**config.mk**
```make
export PLATFORM = asap7
export DESIGN_NAME = ds_cic_decimator
export DESIGN_NICKNAME = d
export VERILOG_FILES = /design/src/rtl/ds_cic_decimator.sv
export SDC_FILE = /design/constraint.sdc
export NUM_CORES = 1
export LEC_CHECK = 0
export BUFFER_PORTS_ARGS = -buffer_cell BUFx2_ASAP7_75t_R
export CAP_MARGIN = 25
export CORE_AREA = 3 3 21.2 23.2
export CORNER = BC
export CTS_CLUSTER_DIAMETER = 25
export DETAILED_ROUTE_END_ITERATION = 16
export DIE_AREA = 0 0 24.2 26.2
export SLEW_MARGIN = 20
export SYNTH_ARGS = -nofsm -noshare
export SYNTH_HDL_FRONTEND = slang
export SYNTH_SLANG_ARGS = --single-unit
```
**constraint.sdc**
```tcl
# times in ps, capacitances in fF
create_clock -name clk -period 635 [get_ports clk]
set_input_delay 31.75 -clock clk [delete_from_list [all_inputs] [get_ports clk]]
set_output_delay 31.75 -clock clk [all_outputs]
set_load 1 [all_outputs]
```
**src/rtl/ds_cic_decimator.sv**
```systemverilog
// Third-order CIC decimator turning the 4-bit delta-sigma stream back into PCM.
// Optional rail-clip indicator enabled by defining DS_DECIM_CLIP_FLAG_EN.
module ds_cic_decimator #(
  parameter int LOG2_R = 4,
  parameter int IN_W   = 4,
  parameter int OUT_W  = 14
) (
  input  logic             clk,
  input  logic             reset,
  input  logic [IN_W-1:0]  data_in,
  input  logic             in_valid,
`ifdef DS_DECIM_CLIP_FLAG_EN
  input  logic             clip_clear,
  output logic             clip_flag,
`endif
  output logic [OUT_W-1:0] data_out,
  output logic             out_valid
);

  localparam int ACC_W = IN_W + 3 * LOG2_R;
  localparam int NUM_STAGES = 3;

  logic signed [ACC_W-1:0] in_ext;
  logic signed [ACC_W-1:0] tap;
  logic signed [ACC_W-1:0] integ [NUM_STAGES];
  logic signed [ACC_W-1:0] comb  [NUM_STAGES];
  logic [LOG2_R-1:0]       phase;
  logic                    strobe;
  logic                    last_phase;

  assign in_ext     = {{(ACC_W-IN_W){data_in[IN_W-1]}}, data_in};
  assign last_phase = &phase;

  // Each stage owns one integrator and one comb delay; wrap-around is intended.
  genvar gi;
  generate
    for (gi = 0; gi < NUM_STAGES; gi++) begin : g_stage
      logic signed [ACC_W-1:0] integ_in;
      logic signed [ACC_W-1:0] comb_in;
      logic signed [ACC_W-1:0] integ_q;
      logic signed [ACC_W-1:0] dly_q;

      if (gi == 0) begin : g_first
        assign integ_in = in_ext;
        assign comb_in  = tap;
      end else begin : g_rest
        assign integ_in = integ[gi-1];
        assign comb_in  = comb[gi-1];
      end

      assign integ[gi] = integ_q;
      assign comb[gi]  = comb_in - dly_q;

      always_ff @(posedge clk) begin
        if (!reset) begin
          integ_q <= '0;
          dly_q   <= '0;
        end else begin
          if (in_valid) integ_q <= integ_q + integ_in;
          if (strobe)   dly_q   <= comb_in;
        end
      end
    end
  endgenerate

  always_ff @(posedge clk) begin
    if (!reset) begin
      tap       <= '0;
      phase     <= '0;
      strobe    <= 1'b0;
      data_out  <= '0;
      out_valid <= 1'b0;
    end else begin
      strobe    <= in_valid && last_phase;
      out_valid <= strobe;
      if (in_valid) begin
        phase <= phase + 1'b1;
        if (last_phase) tap <= integ[NUM_STAGES-1];
      end
      // Keep the top OUT_W bits of the last comb (arithmetic truncation).
      if (strobe) data_out <= OUT_W'(comb[NUM_STAGES-1] >>> (ACC_W - OUT_W));
    end
  end

`ifdef DS_DECIM_CLIP_FLAG_EN
  localparam logic [IN_W-1:0] MIN_CODE = {1'b1, {(IN_W-1){1'b0}}};
  localparam logic [IN_W-1:0] MAX_CODE = {1'b0, {(IN_W-1){1'b1}}};

  always_ff @(posedge clk) begin
    if (!reset) begin
      clip_flag <= 1'b0;
    end else if (in_valid && (data_in == MIN_CODE || data_in == MAX_CODE)) begin
      clip_flag <= 1'b1;
    end else if (clip_clear) begin
      clip_flag <= 1'b0;
    end
  end
`endif

endmodule

```
**asap7_excerpts/config.mk**
```make
# From asap7/config.mk (excerpt)
# A value set with ?= is a default, which the design's own settings replace.
export DONT_USE_CELLS          = *x1p*_ASAP7* *xp*_ASAP7*
export DONT_USE_CELLS          += SDF* ICG*
export MIN_ROUTING_LAYER       ?= M2
export MIN_CLK_ROUTING_LAYER   ?= M4
export MAX_ROUTING_LAYER       ?= M7
```
**asap7_excerpts/tech.lef**
```lef
# From asap7/lef/asap7_tech_1x_201209.lef (excerpt)
LAYER M2
  TYPE ROUTING ;
  DIRECTION HORIZONTAL ;
  WIDTH 0.018 ;
  PITCH 0.045 0.036 ;
END M2
LAYER M3
  TYPE ROUTING ;
  DIRECTION VERTICAL ;
  PITCH 0.036 ;
  WIDTH 0.018 ;
END M3
LAYER M4
  TYPE ROUTING ;
  DIRECTION HORIZONTAL ;
  PITCH 0.048 ;
  WIDTH 0.024 ;
END M4
LAYER M5
  TYPE ROUTING ;
  DIRECTION VERTICAL ;
  PITCH 0.048 ;
  WIDTH 0.024 ;
END M5
LAYER M6
  TYPE ROUTING ;
  DIRECTION HORIZONTAL ;
  PITCH 0.064 ;
  WIDTH 0.032 ;
END M6
LAYER M7
  TYPE ROUTING ;
  DIRECTION VERTICAL ;
  PITCH 0.064 ;
  WIDTH 0.032 ;
  TYPE ROUTING ;
  DIRECTION VERTICAL ;
END M7
# From asap7/lef/asap7sc7p5t_28_R_1x_220121a.lef (excerpt)
SITE asap7sc7p5t
  CLASS CORE ;
  SIZE 0.054 BY 0.270 ;
END asap7sc7p5t
```
**asap7_excerpts/setRC.tcl**
```tcl
# From asap7/setRC.tcl (excerpt)
# Resistance in kohm and capacitance in fF, per um of wire. Final timing uses extracted values instead.
set_layer_rc -layer M2 -resistance 4.62311E-02 -capacitance 1.84542E-01
set_layer_rc -layer M3 -resistance 3.63251E-02 -capacitance 1.53955E-01
set_layer_rc -layer M4 -resistance 2.03083E-02 -capacitance 1.89434E-01
set_layer_rc -layer M5 -resistance 1.93005E-02 -capacitance 1.71593E-01
set_layer_rc -layer M6 -resistance 1.18619E-02 -capacitance 1.76146E-01
set_layer_rc -layer M7 -resistance 1.25311E-02 -capacitance 1.47030E-01
set_wire_rc -signal -resistance 3.23151E-02 -capacitance 1.73323E-01
set_wire_rc -clock -resistance 5.13971E-02 -capacitance 1.44549E-01
```
**asap7_excerpts/cells.lib**
```liberty
/* Excerpt of the cell library that the flow read, with its values unchanged. Cells: for some kinds
   of gate, the type with the most instances after synthesis (run 1). It also covers part of the
   worst setup path after layout (run 1). Some of that path's arcs have their delay table, with only
   the index points near the path's slews and loads. Of an arc's conditions, only those that set its
   delay on the path are kept. Units and nominal conditions, the same in each file, are given once.
   Other cells, attributes and tables are omitted. */
/* asap7/lib/NLDM/asap7sc7p5t_AO_RVT_FF_nldm_211120.lib.gz */
library (asap7sc7p5t_AO_RVT_FF_nldm_211120) {
  delay_model : table_lookup;
  capacitive_load_unit (1,ff);
  leakage_power_unit : "1pW";
  time_unit : "1ps";
  voltage_unit : "1V";
  nom_temperature : 0;
  nom_voltage : 0.77;
  operating_conditions (PVT_0P77V_0C) {
    process : 1;
    temperature : 0;
    voltage : 0.77;
  }
  lu_table_template (delay_template_7x7_x1) {
    variable_1 : input_net_transition;
    variable_2 : total_output_net_capacitance;
  }
  cell (AO221x1_ASAP7_75t_R) {
    area : 0.1458;
    pin (Y) {
      direction : output;
      function : "(A1 * A2) + (B1 * B2) + (C)";
      timing () {
        related_pin : "A1";
        timing_sense : positive_unate;
        timing_type : combinational;
        when : "(A2 * B1 * !B2 * !C)";
        cell_fall (delay_template_7x7_x1) {
          index_1 ("5, 10, 20");
          index_2 ("0.72, 1.44, 2.88");
          values ( \
            "20.4788, 23.0244, 27.2727", \
            "21.4212, 23.9677, 28.2232", \
            "23.1006, 25.6388, 29.881" \
          );
        }
      }
    }
    pin (A1) {
      direction : input;
      capacitance : 0.524398;
    }
    pin (A2) {
      direction : input;
      capacitance : 0.490212;
    }
    pin (B1) {
      direction : input;
      capacitance : 0.570435;
    }
    pin (B2) {
      direction : input;
      capacitance : 0.537586;
    }
    pin (C) {
      direction : input;
      capacitance : 0.534412;
    }
  }
}
/* asap7/lib/NLDM/asap7sc7p5t_INVBUF_RVT_FF_nldm_220122.lib.gz */
library (asap7sc7p5t_INVBUF_RVT_FF_nldm_211120) {
  lu_table_template (delay_template_7x7_x1) {
    variable_1 : input_net_transition;
    variable_2 : total_output_net_capacitance;
  }
  cell (INVx1_ASAP7_75t_R) {
    area : 0.04374;
    leakage_power () {
      value : 32.6162;
    }
    pin (Y) {
      direction : output;
      function : "!A";
      timing () {
        related_pin : "A";
        timing_sense : negative_unate;
        timing_type : combinational;
        cell_rise (delay_template_7x7_x1) {
          index_1 ("10, 20, 40, 80");
          index_2 ("0.72, 1.44, 2.88, 5.76");
          values ( \
            "6.61307, 8.77241, 12.5882, 20.1878", \
            "8.68634, 11.5546, 16.0743, 23.6779", \
            "11.5826, 15.3862, 21.4407, 30.6086", \
            "15.5679, 20.7902, 28.861, 41.2033" \
          );
        }
      }
    }
    pin (A) {
      direction : input;
      capacitance : 0.683716;
    }
  }
}
/* asap7/lib/NLDM/asap7sc7p5t_OA_RVT_FF_nldm_211120.lib.gz */
library (asap7sc7p5t_OA_RVT_FF_nldm_211120) {
  lu_table_template (delay_template_7x7_x1) {
    variable_1 : input_net_transition;
    variable_2 : total_output_net_capacitance;
  }
  cell (OA211x2_ASAP7_75t_R) {
    area : 0.11664;
    pin (Y) {
      direction : output;
      function : "(A1 * B * C) + (A2 * B * C)";
      timing () {
        related_pin : "B";
        timing_sense : positive_unate;
        timing_type : combinational;
        when : "(A1 * A2 * C)";
        cell_fall (delay_template_7x7_x1) {
          index_1 ("5, 10");
          index_2 ("1.44, 2.88");
          values ( \
            "25.5709, 28.4498", \
            "27.1545, 30.0301" \
          );
        }
      }
    }
    pin (A1) {
      direction : input;
      capacitance : 0.541166;
    }
    pin (A2) {
      direction : input;
      capacitance : 0.570419;
    }
    pin (B) {
      direction : input;
      capacitance : 0.437017;
    }
    pin (C) {
      direction : input;
      capacitance : 0.447261;
    }
  }
}
/* asap7/lib/NLDM/asap7sc7p5t_SIMPLE_RVT_FF_nldm_211120.lib.gz */
library (asap7sc7p5t_SIMPLE_RVT_FF_nldm_250407) {
  lu_table_template (delay_template_7x7) {
    variable_1 : input_net_transition;
    variable_2 : total_output_net_capacitance;
  }
  cell (AND2x2_ASAP7_75t_R) {
    area : 0.08748;
    pin (Y) {
      direction : output;
      function : "(A * B)";
      timing () {
        related_pin : "A";
        timing_sense : positive_unate;
        timing_type : combinational;
        cell_fall (delay_template_7x7) {
          index_1 ("10, 20, 40");
          index_2 ("1.44, 2.88");
          values ( \
            "16.4898, 18.7461", \
            "19.8157, 22.0731", \
            "25.0816, 27.4386" \
          );
        }
      }
    }
    pin (A) {
      direction : input;
      capacitance : 0.565527;
    }
    pin (B) {
      direction : input;
      capacitance : 0.577011;
    }
  }
  cell (FAx1_ASAP7_75t_R) {
    area : 0.20412;
    pin (CON) {
      direction : output;
      function : "(!A * !B) + (!A * !CI) + (!B * !CI)";
      timing () {
        related_pin : "CI";
        timing_sense : negative_unate;
        timing_type : combinational;
        when : "(!A * B)";
        cell_rise (delay_template_7x7) {
          index_1 ("5, 10, 20, 40");
          index_2 ("0.72, 1.44, 2.88, 5.76, 11.52");
          values ( \
            "13.4748, 17.357, 24.9282, 39.8634, 69.5852", \
            "14.9002, 18.8075, 26.4331, 41.4159, 71.1427", \
            "17.9819, 21.8717, 29.5052, 44.5427, 74.3594", \
            "23.0376, 27.7676, 35.8551, 50.8996, 80.7694" \
          );
        }
      }
    }
    pin (SN) {
      direction : output;
      function : "(A * B * !CI) + (A * !B * CI) + (!A * B * CI) + (!A * !B * !CI)";
    }
    pin (A) {
      direction : input;
      capacitance : 2.04328;
    }
    pin (B) {
      direction : input;
      capacitance : 2.24198;
    }
    pin (CI) {
      direction : input;
      capacitance : 1.65129;
    }
  }
  cell (NAND2x1_ASAP7_75t_R) {
    area : 0.08748;
    cell_leakage_power : 73.0228;
    leakage_power () {
      value : 73.0228;
    }
    pin (Y) {
      direction : output;
      function : "(!A) + (!B)";
    }
    pin (A) {
      direction : input;
      capacitance : 1.07898;
    }
    pin (B) {
      direction : input;
      capacitance : 1.08055;
    }
  }
  cell (XNOR2x2_ASAP7_75t_R) {
    area : 0.16038;
    pin (Y) {
      direction : output;
      function : "(A * B) + (!A * !B)";
      timing () {
        related_pin : "B";
        timing_sense : non_unate;
        timing_type : combinational;
        cell_rise (delay_template_7x7) {
          index_1 ("5, 10, 20");
          index_2 ("2.88, 5.76");
          values ( \
            "22.5535, 26.6155", \
            "24.0141, 28.081", \
            "26.647, 30.717" \
          );
        }
      }
    }
    pin (A) {
      direction : input;
      capacitance : 1.08224;
    }
    pin (B) {
      direction : input;
      capacitance : 1.01434;
    }
  }
}
/* asap7/lib/NLDM/asap7sc7p5t_SEQ_RVT_FF_nldm_220123.lib */
library (asap7sc7p5t_SEQ_RVT_FF_nldm_220123) {
  lu_table_template (delay_template_7x7) {
    variable_1 : input_net_transition;
    variable_2 : total_output_net_capacitance;
  }
  cell (DFFHQNx1_ASAP7_75t_R) {
    area : 0.2916;
    leakage_power () {
      value : 150.698;
    }
    pin (QN) {
      direction : output;
      function : "IQN";
      timing () {
        related_pin : "CLK";
        timing_sense : non_unate;
        timing_type : rising_edge;
        cell_rise (delay_template_7x7) {
          index_1 ("10, 20");
          index_2 ("2.88, 5.76, 11.52");
          values ( \
            "44.0722, 53.2093, 69.1807", \
            "46.6707, 55.7888, 71.7458" \
          );
        }
      }
    }
    pin (CLK) {
      direction : input;
      capacitance : 0.52201;
    }
    pin (D) {
      direction : input;
      capacitance : 0.62135;
    }
    ff (IQN,IQNN) {
      clocked_on : "CLK";
      next_state : "!D";
    }
  }
}
```
After elaboration in Yosys (flattened, before gate mapping)
Cells that the tools add are included.
W data, S select, Z words.

word-level totals
  flip-flop bits (word level) = 132
  logic and storage cells = 21
  output and inout port bits = 15

cells by class
  reductions and logical operators = 3
  add/sub/neg operators = 7

operators by type and width
  cell                   number
  $sub A16 B16 Y16       3
  $add A16 B16 Y16       2
  $add A16 B4 Y16        1
  $reduce_and A5 Y1      1
  $add A4 B1 Y4 const B  1
  $reduce_and A4 Y1      1
  $logic_and A1 B1 Y1    1

Longest topological paths before layout
Gate-level depths: netlist (run 1).

  depth in word-level cells = 3
  mapped depth = 22

Worst setup path before layout (run 1)
No wires, ideal clock.

  path type = register to register
  start = register g_stage[0].dly_q[0]
  end = register data_out[12]
  arrival = 531.7 ps
  cell stages (with the launch flop) = 23
  path buffers = 0
  clock period less this slack = 546.9 ps
  library setup time = 15.1 ps
  required time = 619.9 ps
  path slack = 88.1 ps
  cell sequence = DFFHQNx1 -> INVx1 -> AND2x2 -> FAx1 -> XNOR2x2 -> XNOR2x2 -> FAx1 -> INVx1 -> FAx1 -> XOR2x2 -> XNOR2x2 -> FAx1 -> INVx1 -> FAx1 -> MAJx2 -> OA31x2 -> AO221x1 -> AO221x1 -> OA211x2 -> MAJx2 -> MAJx2 -> XNOR2x1 -> AOI21x1

RTL lines
  element                 line  source
  start, declared         41    logic signed [ACC_W-1:0] dly_q;
  start signal, assigned  60    if (strobe) dly_q <= comb_in;
  end signal, assigned    81    if (strobe) data_out <= OUT_W'(comb[NUM_STAGES-1] >>> (ACC_W - OUT_W));
  end, declared           16    output logic [OUT_W-1:0] data_out,

Cells and area after synthesis (run 1), for the excerpt's cell types
cells by type
  cell type         number  area of all instances (µm²)
  DFFHQNx1          132     38.491
  INVx1             97      4.243
  NAND2x1           73      6.386
  AND2x2            70      6.124
  OA211x2           65      7.582
  XNOR2x2           62      9.944
  FAx1              19      3.878
  AO221x1           9       1.312
  other types (39)  569     65.027
  all cells         1096    142.986

Cell delays on the worst setup path of the routed design (run 1)
Loads are pin plus wire capacitance. Wire resistance can move a delay away from a plain table lookup.

start of the path
  path type = register to register
  launch clock arrival = 63.3 ps

arc by arc
  cell type  timing arc  transitions  input wire delay (ps)  input transition (ps)  load capacitance (fF)  arc delay (ps)  output arrival (ps)
  DFFHQNx1   CLK->QN     rise->rise   0.0                    12.4                   3.60                   46.9            110.2
  INVx1      A->Y        rise->fall   0.2                    30.5                   1.26                   10.8            121.2
  AND2x2     A->Y        fall->fall   0.1                    13.3                   1.78                   18.1            139.3
  FAx1       CI->CON     fall->rise   0.1                    8.9                    4.53                   34.6            174.0
  FAx1       CON->SN     rise->fall   0.0                    68.3                   1.75                   22.8            196.8
  INVx1      A->Y        fall->rise   0.3                    39.5                   2.12                   18.1            215.2
  FAx1       A->CON      rise->fall   0.1                    22.7                   1.73                   19.0            234.3
  FAx1       CI->CON     fall->rise   0.1                    27.4                   2.14                   27.8            262.2
  INVx1      A->Y        rise->fall   0.2                    41.5                   1.71                   14.2            276.5
  FAx1       CI->CON     fall->rise   0.1                    18.1                   4.85                   39.0            315.6
  XOR2x2     B->Y        rise->rise   0.3                    71.0                   1.06                   37.1            353.0
  XNOR2x2    B->Y        rise->rise   0.1                    8.8                    3.22                   24.1            377.1
  FAx1       A->CON      rise->fall   0.2                    14.2                   2.96                   22.3            399.6
  INVx1      A->Y        fall->rise   0.4                    37.4                   1.69                   15.9            415.9
  FAx1       CI->CON     rise->fall   0.1                    19.5                   2.37                   22.2            438.2
  MAJx2      B->Y        fall->fall   0.2                    32.8                   0.63                   26.8            465.2
  OA31x2     B1->Y       fall->fall   0.1                    7.4                    1.30                   19.5            484.7
  AO221x1    C->Y        fall->fall   0.1                    9.2                    1.41                   24.3            509.1
  AO221x1    A1->Y       fall->fall   0.2                    12.8                   0.50                   21.1            530.4
  OA211x2    B->Y        fall->fall   0.0                    7.5                    2.48                   28.3            558.7
  MAJx2      C->Y        fall->fall   0.3                    14.0                   1.11                   21.2            580.3
  MAJx2      C->Y        fall->fall   0.1                    8.9                    1.71                   21.0            601.3
  XNOR2x1    A->Y        fall->fall   0.1                    10.0                   1.15                   15.6            617.0
  AOI21x1    A2->Y       fall->rise   0.1                    10.6                   0.76                   9.0             626.1

at the end point
  arrival = 626.1 ps
  required time = 684.3 ps
  path slack = 58.2 ps

==> results.md, run 1 <==
- Hold Crit Class: in -> reg
- First-pass GRT wire length: 3.701 mm
- Yosys Warn Count: 1
- Root buf cell: BUFx4
- Worst rel slew slack: 37.67%
- Post-synthesis sequential element count: 132
- # port buffers: 21
- WL final: 2.224 mm
- Deepest clock path buffer count: 2
- Crit. End Element: flip-flop
- Max Clk Rate: 1.734 GHz
- RSZ-0062 raised after global routing: no
- CP Buf/Inv Count: 4
- Crit share post-route: 90.84%
- Sequential area share after synthesis: 26.92%
- Clk Latency, worst-skew pair: 65 ps
- Leading area contributor after synthesis: DFFHQNx1
- Die height: 26.20 um
- Most used cell, CP: FAx1
- Vias per cell: 7.294
- Number of CTS-inserted buffers: 17
- Nets@finish: 1088
- CTS clk-pin slew, worst paths: 14 ps
- Die area: 634.0 sq um
- TNS Setup: 0 ps
- CTS tree: built
- Slew Limit Fails: 0
- Critical-path top delay cell: FAx1
- CP Class: reg -> reg
- Top-count cell post-synth: DFFHQNx1
- Required @ worst endpoint: 684 ps
- Cell family with most CP delay: adder cells
- Total grt overflow: 0
- CP max FO: 5
- Cell Chain, Critical Path: INVx1, AND2x2, FAx1, INVx1, FAx1, FAx1, INVx1, FAx1, XOR2x2, XNOR2x2, FAx1, INVx1, FAx1, MAJx2, OA31x2, AO221x1, AO221x1, OA211x2, MAJx2, MAJx2, XNOR2x1, AOI21x1
- Final Hold Fails: 0
- Slowest stage delay, CP: 57 ps
- Clock skew: 4.128 ps
- Drc violations: 0
- Pwr/cell area: 5318 nW/um^2
- Row cnt: 73
- Initial DRC Count: 256
- Via count: 8906
- Number of max-cap violations: 0
- WL M3: 1.122 mm
- Clock Sinks: 132
- Synth area leaders: DFFHQNx1 (27%), XNOR2x2 (7.0%), OA211x2 (5.3%)
- H-tree depth: 4
- Final ANT Viol Nets: 0
- Core ar.: 357.6 sq um
- Initial Util: 39.98%
- Diodes inserted: 0
- Ys flop type: DFFHQNx1
- Pre-Repair DR Iteration Count: 4
- Boundary pin count: 22
- Syn Area/Cell: 0.1305 sq um
- Pin count of the biggest net entering global routing: 58
- Asr flop ratio synth: 0%
- Outcome: finished clean
- Vias in the first global route: 8089
- Setup ws final: 58.17 ps
- Post-synth top area share: 26.92%
- Arrival @ worst endpoint: 626 ps
- Synth Instances: 1096
- GRT Total Usage: 4.291%
- Mapped Area: 143.0 sq um
- Wire length per cell: 1.821 um
- M4 routed wirelength: 96 um
- Max VDD drop: 0.002361 V
- Leakage: 107.0 nW
- Most instantiated cells after synthesis: DFFHQNx1 (132), INVx1 (97), NAND2x1 (73)
- Synth cell types: 47
- M2 Wirelength: 969 um
- Endpoints failing setup: 0
- Worst-Margin Slew: 199.5 ps
- Dpl ws: 58.46 ps
- Post-DP HPWL: 1.614 mm
- CP startpoint kind: flip-flop
- Post-layout min period: 576.8 ps
- RD Place Congestion: 0.5213
- Chip width: 24.20 um
- Syn nets: 1122
- Share of layout cells above drive strength 1: 43.26%
- Area grow syn2layout: 4.221%
==> cells by family (layout without fill, tap and decap cells) <==
logic type | count (synthesis) | after routing | share of synthesized area, %
and+or+nand+nor | 312 | 312 | 20.08
AOI/OAI and AO/OA | 300 | 300 | 26.50
buffers and inverters | 177 | 156 | 7.403
DFF | 132 | 132 | 26.92
xor gates and xnor gates | 99 | 99 | 11.16
adders and majority gates | 76 | 76 | 7.943
==> area by class of cell <==
cell class,instances,area [sq um]
Clock buffer,19,3.878
Clock inverter,13,2.231
Fill cell,1794,208.6
Inverter,98,4.301
Multi-Input combinational cell,787,93.91
Sequential cell,132,38.51
Tap cell,146,4.257
Timing Repair Buffer,26,1.939
==> cell usage in the layout, fill, tap and decap left out, types with 24 or more instances in the layout <==
cell type  synthesis  final
OA21x2            59     59
AOI21x1           34     34
INVx1             97     97
XNOR2x2           62     62
MAJx2             57     57
NAND2x1           73     73
AO21x1            39     39
BUFx2             69     24
AND3x1            50     50
AND2x2            70     70
OR2x2             27     27
DFFHQNx1         132    131
OA211x2           65     65
XOR2x2            32     32
==> metrics by stage <==
step           power, mW  util, %  area [sq um]  hold WS, ps  cells
6_report          0.7925    41.67         149.0        6.475   1221
5_1_grt           0.8160    41.67         149.0        3.382   1221
4_1_cts           0.7993    41.67         149.0        4.192   1221
3_5_place_dp      0.4574    39.92         142.8        36.28   1187
3_3_place_gp      0.4563    39.92         142.8        36.58   1187
2_1_floorplan     0.4558        -         143.0        34.69   1096
==> path summary, 6_finish.rpt <==
check	start	endpoint	slack, ps	depth (start not counted)
worst max-delay path	g_stage[0].dly_q[0]	data_out[12]	58	22
worst min-delay path	data_in[0]	g_stage[0].integ_q[0]	6	4
worst max register to register	g_stage[0].dly_q[0]	data_out[12]	58	22
worst min register to register	g_stage[2].integ_q[1]	g_stage[0].comb_in[1]	36	1
==> registers in the layout, summed over array words and instances, names as in the netlist <==
register / count
strobe: 1
g_stage.integ_q: 48
g_stage.dly_q: 48
out_valid: 1
g_stage.comb_in: 16
phase: 4
data_out: 14
==> worst register-to-register path, delay by kind of cell, from the launching register on <==
| kind | cells | stage delay (ps) |
|---|---|---|
| xor gates and xnor gates | 3 | 77 |
| buffers and inverters | 4 | 60 |
| and+or+nand+nor | 1 | 18 |
| DFF | 1 | 47 |
| adders and majority gates | 9 | 258 |
| AOI/OAI and AO/OA | 5 | 103 |
==> per-layer routing <==
| metal | global-route usage, % | vias up | part of all wire (%) |
|---|---|---|---|
| M5 | 1.002 | 0 | 1.6 |
| M1 | - | 3723 | - |
| M4 | 1.333 | 34 | 4.3 |
| M2 | 9.617 | 4946 | 44 |
| M7 | 0 | - | 0 |
| M3 | 8.767 | 203 | 50 |
| M6 | 0 | 0 | 0 |
==> power by group <==
part           internal, mW  leakage (nW)  switching [mW]
combinational        0.0530          80.4          0.0414
clock                 0.189          4.83           0.157
sequential            0.332          21.7          0.0207
total                 0.573           107           0.219
==> what timing repair did <==
action,4_1_cts,5_1_grt
hold buffers,2,0
endpoints found under the hold margin,1,0
gates resized for setup,0,0
setup buffers,0,0
(Power assumes the default switching activity.)
==> inputs of run 2 (changes only) <==
--- a/config.mk
+++ b/config.mk
@@ -7,11 +7,12 @@
 export LEC_CHECK = 0
 export BUFFER_PORTS_ARGS = -buffer_cell BUFx2_ASAP7_75t_R
 export CAP_MARGIN = 25
-export CORE_AREA = 3 3 21.2 23.2
+export CORE_AREA = 3 3 18.1 19.8
 export CORNER = BC
 export CTS_CLUSTER_DIAMETER = 25
 export DETAILED_ROUTE_END_ITERATION = 16
-export DIE_AREA = 0 0 24.2 26.2
+export DIE_AREA = 0 0 21.1 22.8
+export PLACE_DENSITY = 0.76
 export SLEW_MARGIN = 20
 export SYNTH_ARGS = -nofsm -noshare
 export SYNTH_HDL_FRONTEND = slang
==> run 2 against run 1 <==
Non-clock buffer count is 1 lower. Largest power group unchanged. Combinational power hardly changed. Sequential cell count stayed put. Final cell count is 2.1% lower. Critical path depth stayed put. Sequential power hardly changed. Critical path type unchanged. Clock skew is 0.29 ps lower. Sequential share of layout area is 0.19 points higher.
==> results.md, run 2 (same netlist as run 1, synthesis figures left out) <==
- Outcome: finished clean
- Pin count of the biggest net entering global routing: 67
- Vias per cell: 7.452
- Slowest stage delay, CP: 58 ps
- Boundary pin count: 22
- Post-layout min period: 573.5 ps
- Slew Limit Fails: 0
- Area grow syn2layout: 3.446%
- Number of CTS-inserted buffers: 17
- Deepest clock path buffer count: 2
- Combinational power share: 11.9%
- Worst rel slew slack: 41.97%
- Most used cell, CP: FAx1
- Final ANT Viol Nets: 0
- GRT Total Usage: 5.197%
- Total grt overflow: 0
- Switching Fraction: 26.22%
- Core ar.: 248.1 sq um
- CP Class: reg -> reg
- Post-CTS Resized: 0
- Clock power share: 43.9%
- # port buffers: 21
- Max Clk Rate: 1.744 GHz
- Post-DP HPWL: 1.525 mm
- H-tree depth: 4
- Die height: 22.80 um
- Crit share post-route: 90.31%
- Initial DRC Count: 299
- Crit. End Element: flip-flop
- Vias in the first global route: 8277
- Required @ worst endpoint: 684 ps
- Drc violations: 0
- Die area: 481.1 sq um
- RSZ-0062 raised after global routing: no
- Initial Util: 57.62%
- CTS clk-pin slew, worst paths: 13 ps
- Most common cell after layout, fill and taps aside: DFFHQNx1
- Root buf cell: BUFx4
- Share of layout cells above drive strength 1: 43.15%
- Row cnt: 61
- WL final: 2.097 mm
- Pwr/cell area: 5389 nW/um^2
- Worst-Margin Slew: 185.7 ps
- Via count: 8905
- Chip width: 21.10 um
- Max VDD drop: 0.002094 V
- Internal: 0.5880 mW
- Clock Sinks: 132
- CP max FO: 5
- RD Place Congestion: 0.5175
- PnR Total Power: 0.7971 mW
- Wire length per cell: 1.755 um
- First-pass GRT wire length: 3.576 mm
- Endpoints failing setup: 0
- Number of max-cap violations: 0
- CP startpoint kind: flip-flop
- Hold Crit Class: in -> reg
- Diodes inserted: 0
- Final Hold Fails: 0
- Number of hold buffers added after cts: 1
- Register share of total power: 44.2%
- Nets@finish: 1087
- Leakage: 107.1 nW
- CTS tree: built
- Pre-Repair DR Iteration Count: 4
- Filler Cell Count: 1247
- Arrival @ worst endpoint: 622 ps
- Most frequent cells in the layout: DFFHQNx1 (131), INVx1 (97), NAND2x1 (73)
- Cell Chain, Critical Path: INVx1, AND2x2, FAx1, INVx1, FAx1, FAx1, INVx1, FAx1, XOR2x2, XNOR2x2, FAx1, INVx1, FAx1, MAJx2, OA31x2, AO221x1, AO221x1, OA211x2, MAJx2, MAJx2, XNOR2x1, AOI21x1
- Clock skew: 3.837 ps
- TNS Setup: 0 ps
- Setup bufs post-CTS: 0
- Switching power: 0.2090 mW
- Clk Latency, worst-skew pair: 62 ps
- Critical-path top delay cell: FAx1
-- run 2: cell types whose count changed in the layout (fill, tap and decap cells not counted), sizes merged --
cell	delta
CKINVDC	-2
-- run 2: layout make-up --
class	count	area, sq um	share of cell area (%)
clock buffer	20	4.272	2.888
clock inverter	11	1.502	1.015
inverter	98	4.301	2.908
multi-input combinational	787	93.91	63.49
sequential	132	38.51	26.03
tap	122	3.558	2.405
timing repair buffer	25	1.866	1.262
-- run 2: through the flow --
step	util, %	instance area [sq um]	setup WS, ps	std cells	hold WS [ps]
after floorplan	-	143.0	88.15	1096	34.69
final	59.61	147.9	61.54	1195	3.620
after detailed placement	57.25	142.1	59.49	1163	35.85
after CTS	59.61	147.9	56.84	1195	1.831
after global placement	57.25	142.1	69.58	1163	36.33
after global routing	59.61	147.9	33.65	1195	1.888
-- run 2: worst paths after layout --
path | from | end | slack [ps] | cells after the start
min reg2reg | g_stage[2].integ_q[2] | g_stage[0].comb_in[2] | 34 | 1
max | g_stage[0].dly_q[0] | data_out[12] | 62 | 22
min | data_in[0] | g_stage[0].integ_q[0] | 4 | 4
max reg2reg | g_stage[0].dly_q[0] | data_out[12] | 62 | 22
-- run 2: worst max-delay path, delay by kind of cell, from the launching register on --
family                   cells  cell delay, ps
XOR/XNOR                     3              77
adder cells (fa/ha/maj)      9             256
AND/OR/NAND/NOR              1              18
AO/OA/AOI/OAI                5             102
buffers and inverters        4              57
flip-flops                   1              46
-- run 2: power by group through the flow --
stage | logic [mW] | registers, mW | clock network, mW
after floorplan | 0.106 | 0.350 | 0
after global placement | 0.0931 | 0.362 | 0
after detailed placement | 0.0946 | 0.363 | 0
after CTS | 0.0949 | 0.353 | 0.354
after global routing | 0.0990 | 0.354 | 0.364
final | 0.0947 | 0.353 | 0.350
-- run 2: layer usage --
metal	wire length (um)	share of wire, %	up-vias	GRT usage, %
M7	0	0	-	0
M6	0	0	0	0
M5	25	1.2	0	0.9768
M4	116	5.5	23	1.299
M3	1089	52	268	11.14
M2	864	41	4894	11.54
M1	-	-	3720	-
==> inputs of run 3 (changes only) <==
--- a/config.mk
+++ b/config.mk
@@ -7,11 +7,11 @@
 export LEC_CHECK = 0
 export BUFFER_PORTS_ARGS = -buffer_cell BUFx2_ASAP7_75t_R
 export CAP_MARGIN = 25
-export CORE_AREA = 3 3 18.1 19.8
+export CORE_AREA = 3 3 15 24.1
 export CORNER = BC
 export CTS_CLUSTER_DIAMETER = 25
 export DETAILED_ROUTE_END_ITERATION = 16
-export DIE_AREA = 0 0 21.1 22.8
+export DIE_AREA = 0 0 18 27.1
 export PLACE_DENSITY = 0.76
 export SLEW_MARGIN = 20
 export SYNTH_ARGS = -nofsm -noshare
==> run 3 against run 2 <==
Clock power rose by 7.7%. Sequential cell count did not move. First-iteration DRC count fell by 42%. Routed wire length rose by 1.1%. Combinational power barely moved. Count of clock-buffer cells in the layout rose by 5. Worst hold slack improved by 3.1 ps. Non-clock buffer count rose by 1. Utilization rose by 0.45 points. Highest routed layer unchanged.
==> results.md, run 3 (same netlist as run 1, synthesis figures left out) <==
- Final Hold Fails: 0
- Core ar.: 248.1 sq um
- CP Buf/Inv Count: 4
- Root buf cell: BUFx4
- Initial Util: 57.63%
- Most used cell, CP: FAx1
- Worst-Margin Slew: 195.5 ps
- Via count: 8864
- Share of layout cells above drive strength 1: 43.26%
- Die height: 27.10 um
- Final ANT Viol Nets: 0
- Setup bufs post-CTS: 0
- Slowest stage delay, CP: 57 ps
- Storage element area: 38.51 sq um
- Row cnt: 77
- Most common cell after layout, fill and taps aside: DFFHQNx1
- Cell Chain, Critical Path: INVx1, AND2x2, FAx1, INVx1, FAx1, FAx1, INVx1, FAx1, XOR2x2, XNOR2x2, FAx1, INVx1, FAx1, MAJx2, OA31x2, AO221x1, AO221x1, OA211x2, MAJx2, MAJx2, XNOR2x1, AOI21x1
- RD Place Congestion: 0.5330
- Required @ worst endpoint: 684 ps
- Area grow syn2layout: 4.212%
- Die area: 487.8 sq um
- CP max FO: 5
- Combinational power share: 11.5%
- Clock power share: 45.7%
- CP startpoint kind: flip-flop
- Most frequent cells in the layout: DFFHQNx1 (131), INVx1 (97), NAND2x1 (73)
- Worst Hold Depth: 4
- Critical-path top delay cell: FAx1
- CP Depth: 22
- Deepest clock path buffer count: 2
- First-pass GRT wire length: 3.698 mm
- Initial DRC Count: 172
- Internal: 0.6230 mW
- Filler Cell Count: 1344
- TNS Setup: 0 ps
- WL final: 2.120 mm
- H-tree depth: 4
- Drc violations: 0
- GRT Total Usage: 5.550%
- Number of max-cap violations: 0
- Crit share post-route: 91.24%
- Max Clk Rate: 1.726 GHz
- CTS tree: built
- Clk Latency, worst-skew pair: 65 ps
- Max VDD drop: 0.001858 V
- Slew Limit Fails: 0
- Wire length per cell: 1.725 um
- # port buffers: 21
- Leakage: 107.6 nW
- Boundary pin count: 22
- Switching power: 0.2016 mW
- Clock skew: 4.751 ps
- Clock Sinks: 132
- Endpoints failing setup: 0
- Chip width: 18 um
- Diodes inserted: 0
- CP Class: reg -> reg
- Post-DP HPWL: 1.584 mm
- Worst hold margin: 6.693 ps
- RSZ-0062 raised after global routing: no
- Arrival @ worst endpoint: 628 ps
- Post-layout min period: 579.4 ps
- CTS clk-pin slew, worst paths: 12 ps
- Vias per cell: 7.212
- Nets@finish: 1088
- Worst rel slew slack: 38.90%
- Pwr/cell area: 5534 nW/um^2
- Crit. End Element: flip-flop
- Total grt overflow: 0
- Pre-Repair DR Iteration Count: 4
- Switching Fraction: 24.44%
- Hold Crit Class: in -> reg
- Pin count of the biggest net entering global routing: 72
- Reg2reg path depth: 22
- Number of CTS-inserted buffers: 17
- Outcome: finished clean
- Cell family with most CP delay: adder cells
- Register share of total power: 42.8%
- Area of the multi-input gates: 93.91 sq um
- Vias in the first global route: 8651
-- run 3: cell types whose count changed in the layout (fill, tap and decap cells not counted), sizes merged --
cell	change
CKINVDC	-2
INV	-2
BUF	+6
-- run 3: worst min-delay path, stage by stage --
cell    delay [ps]
BUFx2           10
BUFx2           13
AND3x1          11
OA21x2          15
-- run 3: final timing paths --
| check | startpoint | to | slack, ps |
|---|---|---|---|
| setup / recovery | g_stage[0].dly_q[0] | data_out[12] | 56 |
| setup reg to reg | g_stage[0].dly_q[0] | data_out[12] | 56 |
| hold reg to reg | g_stage[2].integ_q[15] | g_stage[0].comb_in[15] | 35 |
| hold / removal | data_in[0] | g_stage[0].integ_q[0] | 7 |
-- run 3: metrics by stage --
stage          instance area [sq um]  std cells  total power [mW]  setup WS, ps  utilization [%]
2_1_floorplan                  143.0       1096            0.4558         88.15                -
3_3_place_gp                   143.0       1195            0.4555         68.23            57.64
3_5_place_dp                   143.0       1195            0.4574         58.33            57.64
4_1_cts                        149.0       1229            0.8299         52.11            60.06
5_1_grt                        149.0       1229            0.8473         33.09            60.06
6_report                       149.0       1229            0.8246         55.65            60.06
-- run 3: layout make-up --
class,instances,area share [%]
multi-input cells,787,63.02
flip-flops and latches,132,25.84
clock buffers,25,3.493
well taps,154,3.014
inverters,98,2.886
repair buffers,26,1.301
clock inverters,7,0.4403
-- run 3: routing by layer --
metal / vias up / wire (um) / GRT usage, %
M7: - / 0 / 0
M6: 0 / 0 / 0
M5: 0 / 41 / 1.639
M4: 26 / 100 / 1.524
M3: 189 / 1235 / 13.09
M2: 4926 / 742 / 10.28
M1: 3723 / - / -
-- run 3: what timing repair did --
action / in CTS / in global routing
hold buffers: 2 / 0
endpoints found under the hold margin: 1 / 0
resized for setup: 0 / 0
-- run 3: power by group through the flow --
stage                     registers (mW)  clock network [mW]  logic (mW)
after detailed placement           0.362                   0      0.0949
after global placement             0.362                   0      0.0935
final                              0.353               0.377      0.0949
after global routing               0.354               0.394      0.0994
after floorplan                    0.350                   0       0.106
after CTS                          0.353               0.382      0.0954
